## src/rtl/interval_meter.sv

```systemverilog
// Measures the number of prescaled ticks between a start and a stop event and
// presents the count on a valid/ready output, held until the consumer accepts it.
module interval_meter #(
    parameter int CLK_PERIOD_ns  = 20,
    parameter int TICK_PERIOD_ns = 1_000_000,
    parameter int COUNT_WIDTH    = 16
) (
    input  logic                   i_clk,
    input  logic                   i_reset,
    input  logic                   i_enable,
    input  logic                   i_start,
    input  logic                   i_stop,
    input  logic                   i_result_ready,
    output logic [COUNT_WIDTH-1:0] o_result,
    output logic                   o_result_valid,
    output logic                   o_overflow,
    output logic                   o_busy
);

    localparam int PRESCALE_RAW = TICK_PERIOD_ns / CLK_PERIOD_ns;
    localparam int PRESCALE     = (PRESCALE_RAW < 1) ? 1 : PRESCALE_RAW;
    localparam int PW           = (PRESCALE > 1) ? $clog2(PRESCALE) : 1;

    localparam logic [PW-1:0]          PS_LAST = PW'(PRESCALE - 1);
    localparam logic [COUNT_WIDTH-1:0] CNT_MAX = '1;

    typedef enum logic [1:0] {
        S_IDLE,
        S_MEAS,
        S_HOLD
    } state_t;

    state_t                 r_state;
    logic [PW-1:0]          r_presc;
    logic [COUNT_WIDTH-1:0] r_count;
    logic [COUNT_WIDTH-1:0] r_result;
    logic                   r_overflow;
    logic                   r_valid;
    logic                   r_busy;

    logic                   w_tick;
    logic                   w_sat;
    logic [PW-1:0]          w_presc_nxt;
    logic [COUNT_WIDTH-1:0] w_count_nxt;
    logic                   w_ovf_nxt;

    // Tick-updated values for the current edge; a stop on this edge latches
    // these, so the stop edge itself still counts.
    always_comb begin
        w_tick      = (r_presc == PS_LAST);
        w_sat       = (r_count == CNT_MAX);
        w_presc_nxt = w_tick ? '0 : r_presc + PW'(1);
        w_count_nxt = (w_tick && !w_sat) ? r_count + COUNT_WIDTH'(1) : r_count;
        w_ovf_nxt   = r_overflow | (w_tick & w_sat);
    end

    always_ff @(posedge i_clk) begin
        if (i_reset) begin
            r_state    <= S_IDLE;
            r_presc    <= '0;
            r_count    <= '0;
            r_result   <= '0;
            r_overflow <= 1'b0;
            r_valid    <= 1'b0;
            r_busy     <= 1'b0;
        end else if (i_enable) begin
            case (r_state)
                S_IDLE: begin
                    if (i_start) begin
                        r_state    <= S_MEAS;
                        r_presc    <= '0;
                        r_count    <= '0;
                        r_overflow <= 1'b0;
                        r_busy     <= 1'b1;
                    end
                end
                S_MEAS: begin
                    if (i_stop) begin
                        r_state    <= S_HOLD;
                        r_presc    <= w_presc_nxt;
                        r_count    <= w_count_nxt;
                        r_result   <= w_count_nxt;
                        r_overflow <= w_ovf_nxt;
                        r_busy     <= 1'b0;
                        r_valid    <= 1'b1;
                    end else if (i_start) begin
                        r_presc    <= '0;
                        r_count    <= '0;
                        r_overflow <= 1'b0;
                    end else begin
                        r_presc    <= w_presc_nxt;
                        r_count    <= w_count_nxt;
                        r_overflow <= w_ovf_nxt;
                    end
                end
                S_HOLD: begin
                    // Accept plus start goes straight back to measuring.
                    if (i_result_ready) begin
                        r_valid <= 1'b0;
                        if (i_start) begin
                            r_state    <= S_MEAS;
                            r_presc    <= '0;
                            r_count    <= '0;
                            r_overflow <= 1'b0;
                            r_busy     <= 1'b1;
                        end else begin
                            r_state <= S_IDLE;
                        end
                    end
                end
                default: begin
                    r_state <= S_IDLE;
                    r_valid <= 1'b0;
                    r_busy  <= 1'b0;
                end
            endcase
        end
    end

    assign o_result       = r_result;
    assign o_result_valid = r_valid;
    assign o_overflow     = r_overflow;
    assign o_busy         = r_busy;

endmodule

```

## config.mk

```make
export PLATFORM = asap7
export DESIGN_NAME = interval_meter
export DESIGN_NICKNAME = d
export VERILOG_FILES = /design/src/rtl/interval_meter.sv
export SDC_FILE = /design/constraint.sdc
export NUM_CORES = 1
export LEC_CHECK = 0
export BUFFER_PORTS_ARGS = -buffer_cell BUFx2_ASAP7_75t_R
export CORE_ASPECT_RATIO = 1.2
export CORE_MARGIN = 1.2
export CORE_UTILIZATION = 60
export CORNER = TC
export CTS_BUF_LIST = BUFx8_ASAP7_75t_R
export CTS_CLUSTER_DIAMETER = 50
export DETAILED_ROUTE_END_ITERATION = 10
export GPL_ROUTABILITY_DRIVEN = 1
export PLACE_DENSITY = 0.8
export SLEW_MARGIN = 5
export SYNTH_ARGS = -nofsm -noshare
export SYNTH_HDL_FRONTEND = slang
export SYNTH_SLANG_ARGS = --single-unit
export TNS_END_PERCENT = 50
```

## constraint.sdc

```tcl
# times in ps, capacitances in fF
create_clock -name i_clk -period 440 [get_ports i_clk]
set_input_delay 88 -clock i_clk [delete_from_list [all_inputs] [get_ports i_clk]]
set_output_delay 88 -clock i_clk [all_outputs]
set_load 5 [all_outputs]
```

## asap7_excerpts/config.mk

```make
# Excerpt of asap7/config.mk
# The design's config.mk overrides what is set with ?=.
export DONT_USE_CELLS          = *x1p*_ASAP7* *xp*_ASAP7*
export DONT_USE_CELLS          += SDF* ICG*
export MIN_ROUTING_LAYER       ?= M2
export MIN_CLK_ROUTING_LAYER   ?= M4
export MAX_ROUTING_LAYER       ?= M7
```

## asap7_excerpts/tech.lef

```lef
# Excerpt of asap7/lef/asap7_tech_1x_201209.lef
LAYER M1
  TYPE ROUTING ;
  DIRECTION VERTICAL ;
  PITCH 0.036 ;
  WIDTH 0.018 ;
END M1
LAYER M2
  TYPE ROUTING ;
  DIRECTION HORIZONTAL ;
  WIDTH 0.018 ;
  PITCH 0.045 0.036 ;
END M2
LAYER M3
  TYPE ROUTING ;
  DIRECTION VERTICAL ;
  PITCH 0.036 ;
  WIDTH 0.018 ;
END M3
LAYER M4
  TYPE ROUTING ;
  DIRECTION HORIZONTAL ;
  PITCH 0.048 ;
  WIDTH 0.024 ;
END M4
LAYER M5
  TYPE ROUTING ;
  DIRECTION VERTICAL ;
  PITCH 0.048 ;
  WIDTH 0.024 ;
END M5
LAYER M6
  TYPE ROUTING ;
  DIRECTION HORIZONTAL ;
  PITCH 0.064 ;
  WIDTH 0.032 ;
END M6
LAYER M7
  TYPE ROUTING ;
  DIRECTION VERTICAL ;
  PITCH 0.064 ;
  WIDTH 0.032 ;
  TYPE ROUTING ;
  DIRECTION VERTICAL ;
END M7
# Excerpt of asap7/lef/asap7sc7p5t_28_R_1x_220121a.lef
SITE asap7sc7p5t
  CLASS CORE ;
  SIZE 0.054 BY 0.270 ;
END asap7sc7p5t
```

## asap7_excerpts/setRC.tcl

```tcl
# Excerpt of asap7/setRC.tcl
# kohm/um and fF/um, for estimates until the routed wires are extracted.
set_layer_rc -layer M2 -resistance 4.62311E-02 -capacitance 1.84542E-01
set_layer_rc -layer M3 -resistance 3.63251E-02 -capacitance 1.53955E-01
set_layer_rc -layer M4 -resistance 2.03083E-02 -capacitance 1.89434E-01
set_layer_rc -layer M5 -resistance 1.93005E-02 -capacitance 1.71593E-01
set_layer_rc -layer M6 -resistance 1.18619E-02 -capacitance 1.76146E-01
set_layer_rc -layer M7 -resistance 1.25311E-02 -capacitance 1.47030E-01
set_wire_rc -signal -resistance 3.23151E-02 -capacitance 1.73323E-01
set_wire_rc -clock -resistance 5.13971E-02 -capacitance 1.44549E-01
```

## asap7_excerpts/cells.lib

```liberty
/* An excerpt, not the whole library; the values are those that the flow read. It holds, for a
   selection of cell families, the type with the most instances after synthesis of the first run. It
   also covers part of the worst setup path after layout of the first run. Delay tables are given
   for some arcs of that path. Where several tables fit an arc's edges, the slowest sets its delay;
   tables that set no delay on this path are left out. Units and nominal conditions, the same in
   each file, are given once. Other cells, attributes and tables are omitted. */
/* asap7/lib/NLDM/asap7sc7p5t_INVBUF_RVT_TT_nldm_220122.lib.gz */
library (asap7sc7p5t_INVBUF_RVT_TT_nldm_211120) {
  delay_model : table_lookup;
  capacitive_load_unit (1,ff);
  leakage_power_unit : "1pW";
  time_unit : "1ps";
  voltage_unit : "1V";
  input_threshold_pct_fall : 50;
  input_threshold_pct_rise : 50;
  nom_temperature : 25;
  nom_voltage : 0.7;
  output_threshold_pct_fall : 50;
  output_threshold_pct_rise : 50;
  slew_lower_threshold_pct_fall : 10;
  slew_lower_threshold_pct_rise : 10;
  slew_upper_threshold_pct_fall : 90;
  slew_upper_threshold_pct_rise : 90;
  operating_conditions (PVT_0P7V_25C) {
    process : 1;
    temperature : 25;
    voltage : 0.7;
  }
  cell (INVx1_ASAP7_75t_R) {
    area : 0.04374;
    leakage_power () {
      value : 51.1588;
    }
    pin (Y) {
      direction : output;
      function : "!A";
    }
    pin (A) {
      direction : input;
      capacitance : 0.619928;
      rise_capacitance : 0.619928;
      fall_capacitance : 0.619647;
    }
  }
}
/* asap7/lib/NLDM/asap7sc7p5t_SEQ_RVT_TT_nldm_220123.lib */
library (asap7sc7p5t_SEQ_RVT_TT_nldm_220123) {
  cell (DFFHQNx1_ASAP7_75t_R) {
    area : 0.2916;
    leakage_power () {
      value : 229.737;
    }
    pin (QN) {
      direction : output;
      function : "IQN";
    }
    pin (CLK) {
      direction : input;
      capacitance : 0.474736;
      rise_capacitance : 0.474467;
      fall_capacitance : 0.474736;
    }
    pin (D) {
      direction : input;
      capacitance : 0.558822;
      rise_capacitance : 0.558822;
      fall_capacitance : 0.555706;
    }
    ff (IQN,IQNN) {
      clocked_on : "CLK";
      next_state : "!D";
    }
  }
}
/* asap7/lib/NLDM/asap7sc7p5t_SIMPLE_RVT_TT_nldm_211120.lib.gz */
library (asap7sc7p5t_SIMPLE_RVT_TT_nldm_211120) {
  lu_table_template (delay_template_7x7_x1) {
    variable_1 : input_net_transition;
    variable_2 : total_output_net_capacitance;
  }
  cell (AND3x1_ASAP7_75t_R) {
    area : 0.08748;
    leakage_power () {
      value : 100.76;
    }
    pin (Y) {
      direction : output;
      function : "(A * B * C)";
    }
    pin (A) {
      direction : input;
      capacitance : 0.589755;
      rise_capacitance : 0.589102;
      fall_capacitance : 0.589755;
    }
    pin (B) {
      direction : input;
      capacitance : 0.553015;
      rise_capacitance : 0.553015;
      fall_capacitance : 0.541101;
    }
    pin (C) {
      direction : input;
      capacitance : 0.55229;
      rise_capacitance : 0.55229;
      fall_capacitance : 0.539277;
    }
  }
  cell (OR3x1_ASAP7_75t_R) {
    area : 0.08748;
    leakage_power () {
      value : 98.7865;
    }
    pin (Y) {
      direction : output;
      function : "(A) + (B) + (C)";
    }
    pin (A) {
      direction : input;
      capacitance : 0.591509;
      rise_capacitance : 0.591509;
      fall_capacitance : 0.589412;
    }
    pin (B) {
      direction : input;
      capacitance : 0.553062;
      rise_capacitance : 0.541743;
      fall_capacitance : 0.553062;
    }
    pin (C) {
      direction : input;
      capacitance : 0.553348;
      rise_capacitance : 0.540973;
      fall_capacitance : 0.553348;
    }
  }
  cell (OR5x1_ASAP7_75t_R) {
    area : 0.11664;
    pin (Y) {
      direction : output;
      function : "(A) + (B) + (C) + (D) + (E)";
      timing () {
        related_pin : "E";
        timing_sense : positive_unate;
        timing_type : combinational;
        cell_fall (delay_template_7x7_x1) {
          index_1 ("5, 10, 20, 40, 80, 160, 320");
          index_2 ("0.72, 1.44, 2.88, 5.76, 11.52, 23.04, 46.08");
          values ( \
            "45.4282, 49.9858, 57.2298, 69.0952, 89.6148, 127.793, 202.651", \
            "46.5301, 51.051, 58.3369, 70.1981, 90.7104, 128.885, 203.747", \
            "48.4148, 52.9409, 60.2208, 72.0801, 92.6114, 130.787, 205.631", \
            "51.6454, 56.1852, 63.4548, 75.3126, 95.836, 134.026, 208.878", \
            "56.4926, 61.1164, 68.4875, 80.4544, 101.062, 139.182, 214.048", \
            "62.7173, 67.5539, 75.1443, 87.3886, 108.389, 146.953, 221.826", \
            "71.0968, 76.2651, 84.3625, 97.1768, 118.579, 157.382, 232.573" \
          );
        }
      }
    }
    pin (A) {
      direction : input;
      capacitance : 0.516661;
      rise_capacitance : 0.516661;
      fall_capacitance : 0.515297;
    }
    pin (B) {
      direction : input;
      capacitance : 0.469667;
      rise_capacitance : 0.458156;
      fall_capacitance : 0.469667;
    }
    pin (C) {
      direction : input;
      capacitance : 0.468006;
      rise_capacitance : 0.456165;
      fall_capacitance : 0.468006;
    }
    pin (D) {
      direction : input;
      capacitance : 0.468636;
      rise_capacitance : 0.457041;
      fall_capacitance : 0.468636;
    }
    pin (E) {
      direction : input;
      capacitance : 0.505944;
      rise_capacitance : 0.493509;
      fall_capacitance : 0.505944;
    }
  }
  cell (XOR2x2_ASAP7_75t_R) {
    area : 0.16038;
    pin (Y) {
      direction : output;
      function : "(A * !B) + (!A * B)";
      timing () {
        related_pin : "B";
        timing_sense : negative_unate;
        timing_type : combinational;
        when : "A";
        cell_rise (delay_template_7x7_x1) {
          index_1 ("5, 10, 20, 40, 80, 160, 320");
          index_2 ("1.44, 2.88, 5.76, 11.52, 23.04, 46.08, 92.16");
          values ( \
            "32.5345, 36.3248, 42.84, 54.7157, 77.7193, 123.356, 214.509", \
            "34.2749, 38.0655, 44.5554, 56.4433, 79.4343, 125.095, 216.234", \
            "37.7394, 41.5295, 48.0387, 59.902, 82.9035, 128.555, 219.702", \
            "43.6157, 47.4716, 53.9766, 65.8144, 88.7999, 134.452, 225.6", \
            "52.0016, 55.7896, 62.2897, 74.1808, 97.1982, 142.854, 233.986", \
            "63.9462, 67.7605, 74.2719, 86.1931, 109.219, 154.952, 246.014", \
            "81.2097, 85.0174, 91.5746, 103.507, 126.559, 172.199, 263.328" \
          );
        }
      }
    }
    pin (A) {
      direction : input;
      capacitance : 0.920837;
      rise_capacitance : 0.839147;
      fall_capacitance : 0.920837;
    }
    pin (B) {
      direction : input;
      capacitance : 0.972031;
      rise_capacitance : 0.972031;
      fall_capacitance : 0.964337;
    }
  }
}
```

# Yosys cells after proc, flatten, opt, wreduce, memory -nomap -nowiden
# Index checks and enable logic that the tools add are counted.
# W data, S select, Z words.
[word_totals]
inputBits = 6
ff_bits = 53
output_inout_bits = 19
[classes]
muxes = 29
n_eq_ne = 7
add_sub_neg = 2
n_bitwise = 3
reduce_logical = 9
[op_table]
columns = ["operator", "n"]
rows = [
  ["$mux W16", 10],
  ["$pmux W16 S3", 2],
  ["$add A16 B1 Y16 const B", 2],
  ["$eq A16 B16 Y1 const B", 2],
  ["$mux W1", 10],
  ["$pmux W1 S3", 3],
  ["$reduce_and A3 Y1", 3],
  ["$reduce_and A4 Y1", 2],
  ["$mux W2", 3],
  ["$ne A2 B2 Y1 const B", 3],
  ["$pmux W2 S3", 1],
  ["$reduce_bool A3 Y1", 1],
  ["$eq A2 B1 Y1 const B", 1],
  ["$eq A2 B2 Y1 const B", 1],
  ["$logic_not A2 Y1", 1],
  ["$and A1 B1 Y1", 1],
  ["$logic_and A1 B1 Y1", 1],
  ["$logic_not A1 Y1", 1],
  ["$not A1 Y1", 1],
  ["$or A1 B1 Y1", 1],
]

# Longest topological paths before layout
# Gate-level depths: netlist of the first run.
[logic_depth]
depth_word = 7
mapped_depth = 8

# Worst setup path before layout of the first run
# No wires, ideal clock.
[synth_timing]
path_type = "reg2reg"
start = "reg r_presc[0]"
end = "reg r_presc[15]"
path_buffers = 0
stages_incl_launch_ff = 7
slack_ps = 98.2
t_arrival_ps = 324.4
required_ps = 422.7
setup_time_ps = 17.3
cell_sequence = "DFFHQNx1 OR4x1 OR3x1 OR5x1 OR5x1 XOR2x2 AND2x2"
[synth_between]
elab_chain_cells = 5
word_cells_on_any_way = 6
[synth_lines]
columns = ["element", "line", "rtl"]
rows = [
  ["from (decl)", "34", "logic [PW-1:0] r_presc;"],
  ["from (signal assigned)", "80", "r_presc <= w_presc_nxt;"],
  ["from (signal assigned)", "91", "r_presc <= w_presc_nxt;"],
  ["$add A16 B1 Y16 / $eq A16 B16 Y1 (equally long branches)", "52, 50", ""],
  ["$mux W16 (*)", "52", "w_presc_nxt = w_tick ? '0 : r_presc + PW'(1);"],
  ["$mux W16", "86", "end else if (i_start) begin"],
  ["$mux W16 (*)", "78", "if (i_stop) begin"],
  ["$pmux W16 S3 (*)", "67", "case (r_state)"],
]
# Every way passes the cells marked *; elsewhere a longest branch is shown, timed or not.
# A chain may end at the register's enable or synchronous reset.

# Worst setup path after layout of the first run
# Same ends and word-level chain as after synthesis.

# The excerpt's cells in the synthesized netlist of the first run
[synth_cells_by_type]
columns = ["cell_type", "n", "total_area_um2"]
rows = [
  ["DFFHQNx1", 53, 15.455],
  ["INVx1", 47, 2.056],
  ["AND3x1", 32, 2.799],
  ["OR3x1", 29, 2.537],
  ["OR5x1", 6, 0.700],
  ["XOR2x2", 2, 0.321],
  ["types not in the excerpt (22)", 196, 19.873],
  ["all cells", 365, 43.740],
]

# Cell delays on the worst setup path of the routed design of the first run
# With extracted wires. A load is pins plus wire; the timer also models wire resistance, so a delay can differ from the table's value at that load.
[layout_path_start]
path_type = "reg2reg"
launch_clock_arrival_ps = 48.2
[layout_arcs]
columns = ["cell_type", "arc", "edge_in_out", "input_wire_delay_ps", "in_slew_ps", "fanout", "load_fF", "arc_delay_ps"]
rows = [
  ["DFFHQNx1", "CLK -> QN", "rise -> fall", 0.0, 17.8, 5, 3.63, 66.4],
  ["OR4x1", "A -> Y", "fall -> fall", 0.3, 40.9, 6, 3.98, 55.4],
  ["OR3x1", "C -> Y", "fall -> fall", 0.3, 37.7, 3, 2.25, 41.3],
  ["OR5x1", "D -> Y", "fall -> fall", 0.1, 23.3, 6, 4.27, 65.6],
  ["OR5x1", "E -> Y", "fall -> fall", 0.5, 43.2, 2, 1.78, 58.2],
  ["XOR2x2", "B -> Y", "fall -> rise", 0.3, 25.0, 1, 0.60, 37.0],
  ["AND2x2", "B -> Y", "rise -> rise", 0.0, 9.2, 1, 0.64, 18.8],
]
[layout_path_end]
t_arrival_ps = 392.4
required_ps = 479.2
slack_ps = 86.8

==> results.sh, run 1 <==
export IMPL_path_class="reg -> reg"
export IMPL_hpwl_um=555
export IMPL_avgSynthCellArea_um2=0.120
export IMPL_area_delta_synth_final_pct=8.67
export IMPL_postCtsSetupBuffers=0
export IMPL_grt_max_degree=30
export IMPL_die_area_um2=120
export IMPL_crit_fanout=6
export IMPL_slew_viol_final=0
export IMPL_relSlewSlack_pct=47.1
export IMPL_final_cells=450
export IMPL_synth_warnings=1
export IMPL_pre_cts_ws_ps=84.4
export IMPL_finalSetupViolations=0
export IMPL_grt_pass1_vias=2937
export IMPL_clock_skew_ps=3.66
export IMPL_layout_drive_gt1_share_pct=22.0
export IMPL_wirelength_um=785
export IMPL_h_tree_depth=2
export IMPL_drt_iter0_markers=62
export IMPL_grt_pass1_wl_um=1290
export IMPL_path_clk_slew_ps=18
export IMPL_n_antenna_cell=0
export IMPL_syn_num_nets=371
export IMPL_core_area_um2=70.9
export IMPL_dp_cells=442
export IMPL_syn_area_um2=43.7
export IMPL_outcome="finished clean"
export IMPL_initial_core_util_pct=61.7
export IMPL_power_density_nw_per_um2=5400
export IMPL_cts_resized=0
export IMPL_fin_nets=387
export IMPL_grtUsageTotal_pct=8.15
export IMPL_via_per_inst=7.16
export IMPL_ant_nets=0
export IMPL_num_vias=3222
export IMPL_worstMarginPinSlew_ps=169
export IMPL_yosysTopAreaCell="DFFHQNx1"
export IMPL_stdcell_area_um2=47.5
export IMPL_rsz0062_at_grt="no"
export IMPL_grt_overflow_total=0
export IMPL_hold_path_class="reg -> reg"
export IMPL_cts_tree="done"
export IMPL_placementRows=34
export IMPL_wl_per_cell_um=1.74
export IMPL_ys_ff_latch=53
export IMPL_ios=25
export IMPL_p_leak_nw=42.6
export IMPL_drc_errors=0
export IMPL_vdd_drop_max_mv=2.01
export IMPL_ys_seq_area_share_pct=35.3
export IMPL_fin_total_pwr_uw=257
export IMPL_place_gp_congestion=0.548
export IMPL_synth_cell_types=28
export IMPL_firstDrtPassIters=4
export IMPL_hold_viol=0
export IMPL_worstPathRequired_ps=479
export IMPL_cts_buffer_depth=2
export IMPL_fin_crit_sh_pct=80.3
export IMPL_clock_sinks=53
export IMPL_fp_dieW_um=10.2
export IMPL_cts_made_buffers=5
export IMPL_worstSkewPairLatency_ps=50
export IMPL_root_buffer="BUFx8"
export IMPL_synthCells=365
export IMPL_post_route_min_period_ps=353
export IMPL_worst_slack_ps=86.8
export IMPL_cap_viol_max_count=0
export IMPL_io_buffer_count=24
export IMPL_synth_area_leaders="DFFHQNx1 (35%), AND3x1 (6.4%), OR3x1 (5.8%), NAND2x1 (5.4%), AO21x1 (5.2%)"
export IMPL_end_kind="flop"
export IMPL_cp_data_arrival_time_ps=392
export IMPL_dpl_cell_area_um2=46.4
export IMPL_fmax_ghz=2.83
export IMPL_synth_top_cell_area_share_pct=35.3
export IMPL_dieHeight_um=11.8
export IMPL_cts_hold_buffers=0
export IMPL_start_kind="flop"
export IMPL_totalNegativeSetupSlack_ps=0
## cell usage after synthesis, drive strengths merged
cell     n
DFFHQN  53
OR5      6
AND3    32
XOR2     2
OR4     12
NAND2   28
OAI21    7
AND2    13
AND5     2
NOR2    19
INV     47
AO211    2
OR3     29
AOI211   5
AO21    26
OA21    14
OA211    6
AO32     4
AND4     2
AOI21   15
NAND3    3
AO33     1
OR2      8
AO221    8
BUF     21
## logic make-up after synthesis
family / Yosys count / share of synthesized area (%)
AO/OA/AOI/OAI: 88 / 23.1
buffers and inverters: 68 / 8.43
flip-flops: 53 / 35.3
XOR/XNOR: 2 / 0.733
AND/OR/NAND/NOR: 154 / 32.4
## state kept, by name, summed over array words and instances (netlist names)
register / count
o_result_valid: 1
r_count: 16
r_presc: 16
o_result: 16
r_state: 2
o_overflow: 1
o_busy: 1
## cell type report
type	instances	area, um2
clock buffer	6	1.05
clock inverter	2	0.117
fill	388	23.4
inverter	47	2.06
multi-input combinational	244	24.6
sequential	53	15.5
tap	68	1.98
timing repair buffer	30	2.27
## metal layers
| layer | up-vias | wire length (um) | GRT usage, % |
|---|---|---|---|
| M6 | 0 | 0 | 0 |
| M7 | - | 0 | 0 |
| M2 | 1723 | 285 | 17.1 |
| M1 | 1302 | - | - |
| M5 | 0 | 17 | 1.40 |
| M3 | 172 | 419 | 18.5 |
| M4 | 25 | 63 | 2.15 |
## cells in the final DEF, fill, tap and decap left out, types with 3 or more instances in the layout
master	instances
AND2x2	13
AND3x1	32
AO21x1	26
AO221x1	8
AO32x1	4
AOI211x1	5
AOI21x1	15
BUFx2	24
BUFx3	6
BUFx8	6
DFFHQNx1	53
INVx1	48
NAND2x1	27
NAND3x1	3
NOR2x1	19
OA211x2	6
OA21x2	14
OAI21x1	7
OR2x2	8
OR3x1	29
OR4x1	12
OR5x1	6
## path summary, 6_finish.rpt
| path | start | to | slack, ps | depth (start not counted) |
|---|---|---|---|---|
| hold reg to reg | o_busy | o_busy | 59 | 1 |
| setup / recovery | r_presc[0] | r_presc[15] | 87 | 6 |
| hold / removal | o_busy | o_busy | 59 | 1 |
| setup reg to reg | r_presc[0] | r_presc[15] | 87 | 6 |
## critical path: stages, from the launching register on
cell,delay (ps)
DFFHQNx1,66
OR4x1,55
OR3x1,41
OR5x1,66
OR5x1,58
XOR2x2,37
AND2x2,19
## power breakdown
group / total (mW) / switching (mW) / internal, mW
registers: 0.145 / 0.00119 / 0.144
logic: 0.0184 / 0.0124 / 0.00595
clock network: 0.0934 / 0.0456 / 0.0479
## metrics by stage
stage                     hold slack, ps  util [%]
after floorplan                     56.7         -
after global placement              58.4      65.4
after detailed placement            59.5      65.4
after CTS                           59.9      67.1
after global routing                62.1      67.1
final                               59.4      67.1
(Power assumes the default switching activity.)
==> run 2: changes to the inputs <==
--- a/config.mk
+++ b/config.mk
@@ -5,6 +5,7 @@
 export SDC_FILE = /design/constraint.sdc
 export NUM_CORES = 1
 export LEC_CHECK = 0
+export ABC_AREA = 1
 export BUFFER_PORTS_ARGS = -buffer_cell BUFx2_ASAP7_75t_R
 export CORE_ASPECT_RATIO = 1.2
 export CORE_MARGIN = 1.2
==> constraint.sdc (replaced) <==
# times in ps, capacitances in fF
create_clock -name i_clk -period 350 [get_ports i_clk]
set_input_delay 70 -clock i_clk [delete_from_list [all_inputs] [get_ports i_clk]]
set_output_delay 70 -clock i_clk [all_outputs]
set_load 5 [all_outputs]
==> run 2 against run 1 <==
  * Global-route usage shrank 0.58 points
  * Sequential power rose by 28%
  * Non-clock buffer count is 1 higher
  * Clock power increased by 26%
  * Core utilization shrank 0.49 points
  * Critical endpoint is now r_count[0]
  * Highest routed layer unchanged
==> results.sh, run 2 <==
export IMPL_outcome="finished clean"
export IMPL_worstMarginPinSlew_ps=132
export IMPL_netlist_top_cells_count="NAND2x1 (59), NOR2x1 (56), DFFHQNx1 (53), INVx1 (53), AOI21x1 (39)"
export IMPL_area_delta_synth_final_pct=8.26
export IMPL_relSlewSlack_pct=58.8
export IMPL_worst_path_most_repeated_cell="NAND2x2"
export IMPL_fmax_ghz=3.18
export IMPL_fin_crit_sh_pct=89.7
export IMPL_final_common_cell="NAND2x1"
export IMPL_start_kind="flop"
export IMPL_critPathLaunch="r_count[0]"
export IMPL_dieHeight_um=12.6
export IMPL_layout_drive_gt1_share_pct=27.3
export IMPL_fp_dieW_um=10.9
export IMPL_totalNegativeSetupSlack_ps=0
export IMPL_h_tree_depth=2
export IMPL_grtUsageTotal_pct=7.56
export IMPL_avgSynthCellArea_um2=0.122
export IMPL_critical_path_max_stage_delay_ps=72
export IMPL_synth_warnings=1
export IMPL_core_area_um2=84.2
export IMPL_num_vias=3242
export IMPL_synth_most_common_cell="NAND2x1"
export IMPL_cap_viol_max_count=0
export IMPL_grt_pass1_vias=3227
export IMPL_syn_area_um2=51.7
export IMPL_grt_overflow_total=0
export IMPL_hold_path_class="in -> reg"
export IMPL_post_route_min_period_ps=314
export IMPL_timing_hold_ws_ps=55.3
export IMPL_cts_made_buffers=5
export IMPL_dpl_cell_area_um2=54.9
export IMPL_drt_iter0_markers=45
export IMPL_fin_nets=456
export IMPL_async_flop_share_pct=0
export IMPL_synth_cell_types=38
export IMPL_path_class="reg -> reg"
export IMPL_yosysTopAreaCell="DFFHQNx1"
export IMPL_crit_buf_inv=0
export IMPL_power_density_nw_per_um2=6010
export IMPL_grt_max_degree=24
export IMPL_crit_reg2reg_launch="r_count[0]"
export IMPL_critical_path_top_delay_family="simple AND/OR/NAND/NOR gates"
export IMPL_hp_start="i_reset"
export IMPL_cts_resized=0
export IMPL_regArea_um2=15.5
export IMPL_cts_buffer_depth=2
export IMPL_grt_pass1_wl_um=1410
export IMPL_p_leak_nw=51.1
export IMPL_place_gp_congestion=0.555
export IMPL_multi_input_area_um2=32.0
export IMPL_clock_sinks=53
export IMPL_finalSetupViolations=0
export IMPL_synth_top_cell_area_share_pct=29.9
export IMPL_fill_cells=463
export IMPL_drc_errors=0
export IMPL_via_per_inst=6.19
export IMPL_hpwl_um=640
export IMPL_stdcell_area_um2=56.0
export IMPL_synth_area_leaders="DFFHQNx1 (30%), NAND2x1 (10%), NOR2x1 (9.5%), AOI21x1 (8.8%), OAI21x1 (4.5%)"
export IMPL_cts_hold_buffers=0
export IMPL_worstPathCellList="NOR2x2 > NAND2x2 > NOR2x2 > NAND2x2 > NAND2x2 > XOR2x2 > NAND2x1 > AOI21x1"
export IMPL_wl_per_cell_um=1.53
export IMPL_n_antenna_cell=0
export IMPL_ant_nets=0
export IMPL_ys_ff_latch=53
export IMPL_ios=25
export IMPL_final_core_util_pct=66.6
export IMPL_die_area_um2=137
export IMPL_root_buffer="BUFx8"
export IMPL_final_cells=524
export IMPL_worstSkewPairLatency_ps=50
export IMPL_worst_path_max_delay_cell="DFFHQNx1"
export IMPL_io_buffer_count=24
export IMPL_vdd_drop_max_mv=2.84
export IMPL_synth_ff_type="DFFHQNx1"
export IMPL_end_kind="flop"
export IMPL_crit_fanout=23
export IMPL_wirelength_um=803
export IMPL_final_cell_mix="NAND2x1 (59), NOR2x1 (56), INVx1 (53), DFFHQNx1 (53), AOI21x1 (39)"
export IMPL_synthCells=424
export IMPL_firstDrtPassIters=3
export IMPL_worstPathRequired_ps=387
export IMPL_postCtsSetupBuffers=0
export IMPL_dp_cells=517
export IMPL_syn_num_nets=430
export IMPL_slew_viol_final=0
export IMPL_ys_seq_area_share_pct=29.9
export IMPL_hold_viol=0
export IMPL_clock_skew_ps=3.17
export IMPL_rsz0062_at_grt="no"
export IMPL_initial_core_util_pct=61.5
export IMPL_placementRows=37
export IMPL_cts_tree="done"
export IMPL_cp_data_arrival_time_ps=351
export IMPL_path_clk_slew_ps=19
[run 2: worst paths after layout]
check | depth (start not counted) | endpoint | slack [ps]
max reg2reg | 8 | r_count[0] | 36
min reg2reg | 1 | r_presc[3] | 62
max | 8 | r_count[0] | 36
min | 2 | r_count[4] | 55
[run 2: final cells by class]
class | count | share of cell area [%]
flip-flops and latches | 53 | 27.6
clock inverters | 1 | 0.156
repair buffers | 31 | 4.32
well taps | 74 | 3.85
clock buffers | 6 | 1.87
inverters | 61 | 5.08
multi-input cells | 298 | 57.1
[run 2: layer usage]
layer | vias up | global-route usage (%) | wire length [um]
M1 | 1389 | - | -
M2 | 1732 | 14.9 | 293
M3 | 97 | 17.8 | 450
M4 | 24 | 1.49 | 35
M5 | 0 | 2.04 | 23
M6 | 0 | 0 | 0
M7 | - | 0 | 0
[run 2: stage by stage]
step | total power, mW | setup WS (ps)
after floorplan | 0.220 | 73.4
after global placement | 0.226 | 38.4
after detailed placement | 0.226 | 32.4
after CTS | 0.339 | 36.2
after global routing | 0.345 | 21.7
final | 0.336 | 36.0
[run 2: power by group]
| part | internal [mW] | switching [mW] |
|---|---|---|
| clock | 0.0599 | 0.0577 |
| sequential | 0.183 | 0.00173 |
| combinational | 0.0104 | 0.0233 |
[run 2: kinds of logic after synthesis]
| kind of cell | after synthesis | share of synthesized area (%) |
|---|---|---|
| buf+inv | 73 | 8.28 |
| simple gates | 187 | 37.1 |
| compound gates | 100 | 21.3 |
| flops | 53 | 29.9 |
| xor+xnor | 11 | 3.41 |
[run 2: worst reg2reg max path, stage by stage (launching register included)]
cell and delay (ps):
DFFHQNx1 72, NOR2x2 32, NAND2x2 27, NOR2x2 21
NAND2x2 22, NAND2x2 41, XOR2x2 64, NAND2x1 11
AOI21x1 12
